$ cat src/rtl/one_to_sixteen_deser.sv
// ---------------------------------------------------------------------------
// one_to_sixteen_deser
//
// Collects a serial bit stream into 16-bit parallel words. Bits are accepted
// with a valid/ready handshake and gathered in an assembly register. On the
// 16th bit the finished word moves into a registered output holding stage.
// That stage is consumed with its own valid/ready handshake. One word of
// overlap is allowed: bits 0..14 of the next word may arrive while the
// previous word is still waiting. Only the 16th bit stalls.
//
// Parameters
//   LSB_FIRST  1: first accepted bit lands in out_data[0]
//              0: first accepted bit lands in out_data[15]
//
// Ports
//   clk        rising-edge clock for all state
//   rst        asynchronous, active-high reset
//   in_bit     serial data bit
//   in_valid   in_bit is valid this cycle
//   in_ready   block can accept in_bit this cycle (combinational)
//   in_flush   synchronous discard of the partial word
//   out_data   assembled parallel word (registered)
//   out_valid  out_data holds an unconsumed word (registered)
//   out_ready  consumer takes out_data this cycle
//   fill_cnt   number of bits in the partial word (0..15)
// ---------------------------------------------------------------------------
module one_to_sixteen_deser #(
  parameter bit LSB_FIRST = 1'b1
) (
  input  logic        clk,
  input  logic        rst,
  input  logic        in_bit,
  input  logic        in_valid,
  output logic        in_ready,
  input  logic        in_flush,
  output logic [15:0] out_data,
  output logic        out_valid,
  input  logic        out_ready,
  output logic [3:0]  fill_cnt
);

  logic [3:0]  fill_q, fill_d;
  logic [15:0] asm_q, asm_d;
  logic [15:0] data_q, data_d;
  logic        valid_q, valid_d;

  logic        in_xfer;
  logic        out_xfer;
  logic        last_bit;
  logic [3:0]  wr_idx;
  logic [15:0] asm_wr;

  // The 16th bit may only enter when the holding stage is empty or is
  // being drained on this same edge.
  assign last_bit = (fill_q == 4'd15);
  assign in_ready = !(last_bit && valid_q && !out_ready);
  assign in_xfer  = in_valid && in_ready;
  assign out_xfer = valid_q && out_ready;

  assign wr_idx = LSB_FIRST ? fill_q : (4'd15 - fill_q);

  // The assembly word with the incoming bit merged in at its slot. It is
  // used for the normal update and for the word loaded on the 16th bit.
  genvar gi;
  generate
    for (gi = 0; gi < 16; gi++) begin : g_wr
      assign asm_wr[gi] = (wr_idx == 4'(gi)) ? in_bit : asm_q[gi];
    end
  endgenerate

  always_comb begin
    fill_d  = fill_q;
    asm_d   = asm_q;
    data_d  = data_q;
    valid_d = valid_q;

    if (out_xfer) begin
      valid_d = 1'b0;
    end

    // Flush wins over a same-edge input transfer. It never touches the
    // holding stage, so a same-edge output transfer still completes.
    if (in_flush) begin
      fill_d = 4'd0;
      asm_d  = 16'h0000;
    end else if (in_xfer) begin
      if (last_bit) begin
        // Word complete. A new load overrides a same-edge drain, so
        // out_valid stays high without a bubble.
        data_d  = asm_wr;
        valid_d = 1'b1;
        fill_d  = 4'd0;
        asm_d   = 16'h0000;
      end else begin
        fill_d = fill_q + 4'd1;
        asm_d  = asm_wr;
      end
    end
  end

  always_ff @(posedge clk or posedge rst) begin
    if (rst) begin
      fill_q  <= 4'd0;
      asm_q   <= 16'h0000;
      data_q  <= 16'h0000;
      valid_q <= 1'b0;
    end else begin
      fill_q  <= fill_d;
      asm_q   <= asm_d;
      data_q  <= data_d;
      valid_q <= valid_d;
    end
  end

  assign out_data  = data_q;
  assign out_valid = valid_q;
  assign fill_cnt  = fill_q;

endmodule
$ cat config.mk
export PLATFORM = asap7
export DESIGN_NAME = one_to_sixteen_deser
export DESIGN_NICKNAME = d
export VERILOG_FILES = /design/src/rtl/one_to_sixteen_deser.sv
export SDC_FILE = /design/constraint.sdc
export NUM_CORES = 1
export LEC_CHECK = 0
export BUFFER_PORTS_ARGS = -buffer_cell BUFx2_ASAP7_75t_R
export CAP_MARGIN = 20
export CORE_MARGIN = 1
export CORE_UTILIZATION = 35
export CORNER = TC
export DETAILED_ROUTE_END_ITERATION = 6
export GPL_TIMING_DRIVEN = 0
export PLACE_DENSITY = 0.54
export RECOVER_POWER = 100
export SLEW_MARGIN = 20
export SYNTH_ARGS = -nofsm -noshare
export SYNTH_HDL_FRONTEND = slang
export SYNTH_SLANG_ARGS = --single-unit
export TNS_END_PERCENT = 1
$ cat constraint.sdc
# times in ps, capacitances in fF
create_clock -name clk -period 520 [get_ports clk]
set_input_delay 26 -clock clk [delete_from_list [all_inputs] [get_ports clk]]
set_output_delay 26 -clock clk [all_outputs]
set_load 3 [all_outputs]
# Word-level counts from Yosys, hierarchy flattened

Index checks and enable logic that the tools add are counted.

Logic and storage cells: 56
Register bits: 37
Bits of input ports: 6
Output and inout port bits: 22

Add/sub/neg operators: 1
Bitwise gates (word level): 1
Reduce and logical (&&, ||, !) cells: 9
Muxes and demuxes: 26
Eq/ne operators: 15

Operators with widths:

| kind                  | number |
|---|---|
| $mux W16              | 3 |
| $eq A4 B4 Y1 const B  | 8 |
| $mux W1               | 20 |
| $eq A4 B3 Y1 const B  | 4 |
| $mux W4               | 3 |
| $eq A4 B2 Y1 const B  | 2 |
| $add A4 B1 Y4 const B | 1 |
| $eq A4 B1 Y1 const B  | 1 |
| $logic_and A1 B1 Y1   | 4 |
| $logic_not A4 Y1      | 1 |
| $reduce_and A3 Y1     | 1 |
| $logic_not A1 Y1      | 2 |
| $reduce_bool A2 Y1    | 1 |
| $not A1 Y1            | 1 |

# Longest topological paths before layout

Gate-level depths: netlist (run 1).

Depth after elaboration: 7
Mapped depth: 6
Depth with buffers taken out: 4

# Least setup slack after synthesis (run 1)

OpenSTA, ideal clock, no wires.

Path kind: register to register
From: reg fill_q[2] (netlist: fill_cnt[2])
To: reg asm_q[1]
Stages on the path, launching flop included: 7
Path buffers: 2
Data required time: 492.1 ps
Arrival: 225.3 ps
Period minus slack after synthesis: 253.2 ps
Slack: 266.8 ps
Library setup time: 27.9 ps
Cells stage by stage: DFFASRHQNx1 > BUFx3 > OR3x2 > OAI21x1 > NAND2x2 > BUFx6f > OAI22x1

Cells in the longest elaborated chain, start to end: 6
Elaborated cells between the ends (all ways): 11
Classes of those cells: 2 x eq/ne; 4 x mux; 5 x reduce/logical

Ends and longest elaborated chain:

| element                                                          | RTL line | text |
|---|---|---|
| from (decl)                                                      | 42       | `logic [3:0] fill_q, fill_d;` |
| from (signal assigned)                                           | 108      | `fill_q <= fill_d;` |
| parallel branches: the longest is 6 deep, another holds $mux W16 | --       |  |
| to (signal assigned)                                             | 109      | `asm_q <= asm_d;` |
| to (decl)                                                        | 43       | `logic [15:0] asm_q, asm_d;` |

Parallel ways; which one is timed is not known. The select of a mux whose other input is x is not followed.
A chain may end at the register's enable or synchronous reset.

# Worst setup path in the final report (run 1)

From: reg fill_q[1] (netlist: fill_cnt[1])
To: out in_ready

Cells in the longest elaborated chain, start to end: 4

Ends and longest elaborated chain:

| element                           | RTL line | text |
|---|---|---|
| $eq A4 B4 Y1                      | 55       | `assign last_bit = (fill_q == 4'd15);` |
| $logic_and A1 B1 Y1 (2 in series) | 56       | `assign in_ready = !(last_bit && valid_q && !out_ready);` |
| $logic_not A1 Y1                  | 56       |  |
| to (decl)                         | 34       | `output logic in_ready,` |

Every way passes these cells.

==> results of run 1 <==
-- metal layers --
layer | track usage [%] | vias up | wire length (microns)
M3 | 11.40 | 69 | 272
M4 | 2.004 | 19 | 30
M2 | 14.56 | 1210 | 261
M1 | - | 798 | -
M6 | 0 | 0 | 0
M5 | 2.389 | 0 | 22
M7 | 0 | - | 0
-- cell families after synthesis --
group / count (synthesis)
buffers and inverters: 42
DFF: 36
and+or+nand+nor: 44
other: 1
AOI/OAI and AO/OA: 71
-- registers in the layout (all words and copies together), names as in the netlist --
signal	cells
asm_q	15
out_data	16
fill_cnt	4
out_valid	1
-- worst max-delay path, stage by stage, from the launching register on --
cell and delay, ps:
DFFASRHQNx1 67, BUFx2 37, OR3x2 46, NOR2x1 42, BUFx2 49, INVx1 13
BUFx2 25
-- power by group through the flow --
stage | clock network [uW] | registers [uW] | logic (uW)
floorplan | 0 | 59.7 | 15.1
global placement | 0 | 59.9 | 18.4
detailed placement | 0 | 59.8 | 18.5
CTS | 60.1 | 57.8 | 18.7
global route | 62.9 | 57.8 | 19.3
finish | 59.3 | 57.8 | 18.3
-- cell type report --
type	count	area [sq um]
fill	442	45.49
sequential	36	13.65
multi-input combinational	115	12.33
timing repair buffer	29	2.114
tap	66	1.925
tie	36	1.575
buffer	16	1.181
inverter	26	1.137
clock buffer	8	0.9477
-- worst paths after layout --
| kind | start | to | slack, ps | cells after the start |
|---|---|---|---|---|
| max in group asynchronous | rst | asm_q[5]$_DFFE_PP0P_ | 419 | 2 |
| worst max-delay path | fill_cnt[1]$_DFFE_PP0P_ | in_ready | 158 | 6 |
| worst min register to register | asm_q[11]$_DFFE_PP0P_ | asm_q[11]$_DFFE_PP0P_ | 56 | 1 |
| worst min-delay path | in_valid | fill_cnt[0]$_DFFE_PP0P_ | 9 | 3 |
| worst max register to register | fill_cnt[1]$_DFFE_PP0P_ | out_data[9]$_DFFE_PP0P_ | 171 | 6 |
| min in group asynchronous | rst | out_data[15]$_DFFE_PP0P_ | 43 | 2 |
-- through the flow --
step	hold WS (ps)	cell area [sq um]	power (uW)
floorplan	22.77	30.38	74.81
global placement	40.66	34.28	78.27
detailed placement	41.21	34.29	78.29
CTS	5.544	35.39	136.6
global route	6.651	34.86	140.0
finish	9.163	34.86	135.4
-- layout by cell type, fill, tap and decap left out --
cell,synthesis,final
AND4x1,6,6
AND5x1,8,8
AO21x1,17,17
AOI21x1,15,15
BUFx10,0,2
BUFx2,9,49
BUFx3,5,1
BUFx8,0,1
DFFASRHQNx1,36,36
INVx1,25,26
NAND2x1,3,4
NAND3x1,1,1
NOR2x1,3,5
OA211x2,2,2
OA21x2,19,19
OAI21x1,3,3
OAI22x1,15,15
OR3x1,10,10
OR3x2,1,1
OR4x1,9,9
TIEHIx1,1,36
-- what timing repair did --
item / 4_1_cts / 5_1_grt
setup endpoints to repair: 0 / 0
hold buffers: 2 / 0
endpoints found under the hold margin: 1 / 0
==> run metrics, run 1 <==
Residual DRC=0; vias=2096; worst vdd ir=1.208 mV; count leader, synth=DFFASRHQNx1; ANT nets after route=0; Max-Cap Viols=0; largest family of logic cells by synthesized area=compound AO/OA/AOI/OAI gates; f_max=2763 MHz; Comb power frac=13.5%; htree depth=2; GRT Total Usage=6.163%; worst slew pin tran=309.5 ps; Initial Utilization=35.91%; Setup violations, final=0; final worst-path cycle share=69.59%; NetSw=40.82 uW; Setup Crit Path Kind=flop to primary output; Commonest cells post-synth=36 x DFFASRHQNx1, 25 x INVx1, 19 x OA21x2, 17 x AO21x1; CP Launch Type=flop; # IOs=28; worst endpoint data arrival time=336 ps; top-area cell type share of the netlist area=47.30%; Longest Clk Path Bufs=2; Reg power frac=42.7%; number of port buffers=27; die width=11.08 microns; number of global-route vias before repair=1905; Adder-Cell Fraction of Synth Area=0%; Clock Skew=4.474 ps; Die ar.=122.7 sq um; Synth area leader=DFFASRHQNx1; Routed WL=587 microns; Unique masters post-synth=24; Final Critical Period=361.9 ps; clock power share=43.8%; Int Pwr=94.51 uW; 1st-iter DRT viols=47; Synth Flop Type=DFFASRHQNx1; max-slew violations=0; Root Driver=BUFx2; Post-Place Cells=322; Die Ht=11.08 microns; antenna cells=0; Synth Register Bits=36; setup bufs post-CTS=0; non-filler instance count after layout=332; PwrDens=3883 mW/mm^2; global-route wire length before repair=961 microns; Finished Core Util=43.39%; leakage=0.02719 uW; mapped cell area=28.85 sq um; first-pass detailed-route iteration total=2; share of layout cells above drive strength 1=28.20%; Critical Path RT=494 ps; grt ovf=0; RD Place Congestion=0.5269; num rows=33; final worst slack=158.1 ps; Seq/Total Area, Yosys=47.30%; simple-gate share of the synthesized area=15.82%; CTS tree=built; core box area=80.35 sq um; XOR/XNOR Fraction of Synth Area=0%; pre-CTS WS=242.2 ps; final hold vios=0; slew margin rel.=3.283%; clock insertion delay at the later pin of the skew report=52 ps; DR WL/cell=1.768 microns; Setup TNS=0 ps; compound-gate portion of the synthesized area=27.54%; vias per cell=6.313; cell count after synthesis=194; total CTS buffers=5; Area growth, synth to finish=20.82%; Sw Share=30.16%; Post-CTS Resized=0; largest cells by area after synthesis=DFFASRHQNx1 47%, OAI22x1 7.6%, OA21x2 6.7%, AOI21x1 6.1%, AO21x1 5.2%; crit path max fanout=10; Detailed Place HPWL=420.5 microns; FFs w/ async S/R, synth=100.0%; outcome=finished clean; CTS clk-pin slew, worst paths=34 ps; yosys warns=1; largest net degree at the start of global routing=37; CP Capture Type=primary output; Worst Hold Class=input pin to flop; RSZ-0062 raised after global routing=no; Final Net Count=271; Avg Cell Area, Syn=0.1487 sq um; # clock sinks=36
Note: power is estimated with default switching activity, not from simulation.
==> inputs of run 2 (changes only) <==
--- a/config.mk
+++ b/config.mk
@@ -5,6 +5,7 @@
 export SDC_FILE = /design/constraint.sdc
 export NUM_CORES = 1
 export LEC_CHECK = 0
+export ABC_AREA = 1
 export BUFFER_PORTS_ARGS = -buffer_cell BUFx2_ASAP7_75t_R
 export CAP_MARGIN = 20
 export CORE_MARGIN = 1
@@ -12,7 +13,7 @@
 export CORNER = TC
 export DETAILED_ROUTE_END_ITERATION = 6
 export GPL_TIMING_DRIVEN = 0
-export PLACE_DENSITY = 0.54
+export PLACE_DENSITY = 0.55
 export RECOVER_POWER = 100
 export SLEW_MARGIN = 20
 export SYNTH_ARGS = -nofsm -noshare
==> constraint.sdc (replaced) <==
# times in ps, capacitances in fF
create_clock -name clk -period 311 [get_ports clk]
set_input_delay 15.55 -clock clk [delete_from_list [all_inputs] [get_ports clk]]
set_output_delay 15.55 -clock clk [all_outputs]
set_load 3 [all_outputs]
==> run 2 against run 1 <==
  * Global-route usage grew 0.13 points
  * Power grew 74%
  * Setup slack lost 150 ps
  * Highest routed layer unchanged
==> run metrics, run 2 <==
1st-iter DRT viols=30; DR WL/cell=1.741 microns; Critical Path RT=348 ps; top-area cell type share of the netlist area=38.92%; share of layout cells above drive strength 1=24.48%; f_max=3326 MHz; Initial Utilization=35.73%; fill cell count=566; Worst Setup EP=out_data[13]$_DFFE_PP0P_; CTS tree=built; total CTS buffers=5; Die ar.=147.6 sq um; htree depth=2; critical path depth=9; clock power share=40.0%; Residual DRC=0; vias=2419; Finished Core Util=42.64%; ANT nets after route=0; Die Ht=12.15 microns; final hold vios=0; Setup TNS=0 ps; cell count after synthesis=258; Comb power frac=23.7%; Sw Share=37.98%; yosys warns=1; Clock Skew=5.630 ps; Detailed Place HPWL=560.1 microns; leakage=0.03275 uW; Root Driver=BUFx2; worst vdd ir=1.425 mV; Seq/Total Area, Yosys=38.92%; Worst Hold Class=input pin to flop; CP Launch Type=flop; crit path max fanout=10; vias per cell=5.914; CP Launch Point=fill_cnt[0]$_DFFE_PP0P_; pre-CTS WS=8.914 ps; M4 Use GR=1.854%; grt ovf=0; count leader, synth=OAI21x1; largest net degree at the start of global routing=24; commonest non-fill, non-tap cells in the layout=64 x OAI21x1, 43 x BUFx2, 40 x INVx1; outcome=finished clean; Setup Crit Path Kind=flop to flop; worst slew pin tran=198.4 ps; Int Pwr=146.3 uW; Synth Flop Type=DFFASRHQNx1; number of global-route vias before repair=2307; GRT Total Usage=6.295%; global-route wire length before repair=1174 microns; largest cells by area after synthesis=DFFASRHQNx1 39%, OAI21x1 21%, NAND3x1 10%, INVx1 5.0%, NAND2x1 4.9%; Setup violations, final=0; first-pass detailed-route iteration total=2; antenna cells=0; Largest stage delay, worst path=67 ps; M2 GRT Util=14.56%; reg2reg setup slack=10 ps; CP Capture Type=flop; busiest grt layer=M2; Area growth, synth to finish=19.34%; Unique masters post-synth=22; Longest Clk Path Bufs=2; area occupied by multi-input gates=18.36 sq um; Worst R2R Path Depth=9; non-filler instance count after layout=409; max-slew violations=0; CP Buf/Inv Count=4; Reg power frac=36.3%; Synth area leader=DFFASRHQNx1; crit-path most repeated cell=BUFx6f; Final Net Count=340; Avg Cell Area, Syn=0.1397 sq um; CTS clk-pin slew, worst paths=36 ps; final worst-path cycle share=96.66%; clock insertion delay at the later pin of the skew report=55 ps; final worst slack=10.38 ps; PwrDens=5486 mW/mm^2; Worst R2R End=out_data[13]$_DFFE_PP0P_; # IOs=28; mapped cell area=36.04 sq um; M3 layer wire length in the routed design=352 microns; commonest non-fill, non-tap cell in the layout=OAI21x1; FF+latch area=14.03 sq um; Max-Cap Viols=0; crit-path cells=BUFx6f > NOR2x2 > NAND2x2 > OR2x2 > BUFx6f > OR2x2 > BUFx6f > BUFx12f > OAI21x1; RR Startpoint=fill_cnt[0]$_DFFE_PP0P_; number of port buffers=26; # clock sinks=37; RD Place Congestion=0.5475; Synth Register Bits=37; num rows=37; slowest CP cell=DFFASRHQNx1; NetSw=89.62 uW; M3 usage=12.62%; Commonest cells post-synth=64 x OAI21x1, 41 x INVx1, 37 x DFFASRHQNx1, 23 x NAND3x1, 20 x NAND2x1; worst endpoint data arrival time=338 ps; M4 Wirelength=33 microns; Final Critical Period=300.6 ps; Post-Place Cells=395; FFs w/ async S/R, synth=100.0%; DRT M2 WL=309 microns; core box area=100.9 sq um; Routed WL=712 microns; RSZ-0062 raised after global routing=yes; die width=12.15 microns; slew margin rel.=37.99%; CP delay by family, top=simple AND/OR/NAND/NOR gates
[run 2: cell count changes in the layout (fill, tap and decap cells not counted), sizes merged, moves of 8 or more]
cell   delta
AND2     +11
AND5      -8
AO21     -11
AOI21     -8
INV      +16
NAND2    +19
NAND3    +22
NOR2      +9
OA21     -15
OAI21    +61
OAI22    -15
OR3       -8
OR4       -9
[run 2: cells by family (layout without fill, tap and decap cells)]
kind of cell	Yosys count	in the layout	synth area share (%)
flops	37	37	38.92
simple gates	82	82	25.36
other cells	1	37	0.1214
compound gates	81	81	25.57
buf+inv	57	98	10.03
[run 2: area by class of cell]
| type | instances | share of cell area, % |
|---|---|---|
| tie | 37 | 3.763 |
| timing repair buffer | 33 | 5.593 |
| sequential | 37 | 32.61 |
| multi-input combinational | 163 | 42.68 |
| tap | 74 | 5.017 |
| buffer | 15 | 3.932 |
| inverter | 42 | 4.441 |
| clock buffer | 8 | 1.966 |
[run 2: per-layer routing]
metal | share of wire, % | up-vias
M1 | - | 941
M2 | 43 | 1393
M3 | 49 | 64
M4 | 4.6 | 21
M5 | 2.4 | 0
M6 | 0 | 0
M7 | 0 | -
[run 2: tightest hold or removal path: cells and delay by family]
kind / cells / cell delay [ps]
buffers and inverters: 2 / 28
and+or+nand+nor: 2 / 33
[run 2: what timing repair did]
item                                   in CTS  in global routing
hold buffers                                6                  0
setup endpoints to repair                   0                 14
setup buffers                               0                  0
endpoints found under the hold margin      27                  0
resized for setup                           0                  2
[run 2: power by group through the flow]
stage                     Sequential (uW)  Combinational (uW)  Clock (uW)
final                                85.6                55.8        94.5
after global routing                 85.7                59.2         101
after CTS                            85.6                57.1        96.7
after detailed placement             88.7                55.8           0
after global placement               88.7                54.9           0
after floorplan                      88.6                45.3           0
[run 2: through the flow]
| stage | area [sq um] | hold WS (ps) | power, uW |
|---|---|---|---|
| 6_report | 43.01 | 2.591 | 235.9 |
| 5_1_grt | 43.01 | 0.1714 | 245.5 |
| 4_1_cts | 43.17 | 0.8180 | 239.4 |
| 3_5_place_dp | 41.89 | 43.33 | 144.5 |
| 3_3_place_gp | 41.67 | 51.58 | 143.5 |
| 2_1_floorplan | 37.62 | 27.43 | 133.9 |
[run 2: worst min path at each step]
stage / startpoint / end / cells after the start
after floorplan: in_flush / fill_cnt[2]$_DFFE_PP0P_ / 2
after global placement: in_flush / fill_cnt[2]$_DFFE_PP0P_ / 3
after detailed placement: rst / out_data[5]$_DFFE_PP0P_ / 2
after CTS: out_ready / out_valid$_DFF_PP0_ / 4
after global routing: out_ready / out_valid$_DFF_PP0_ / 4
final: out_ready / out_valid$_DFF_PP0_ / 4
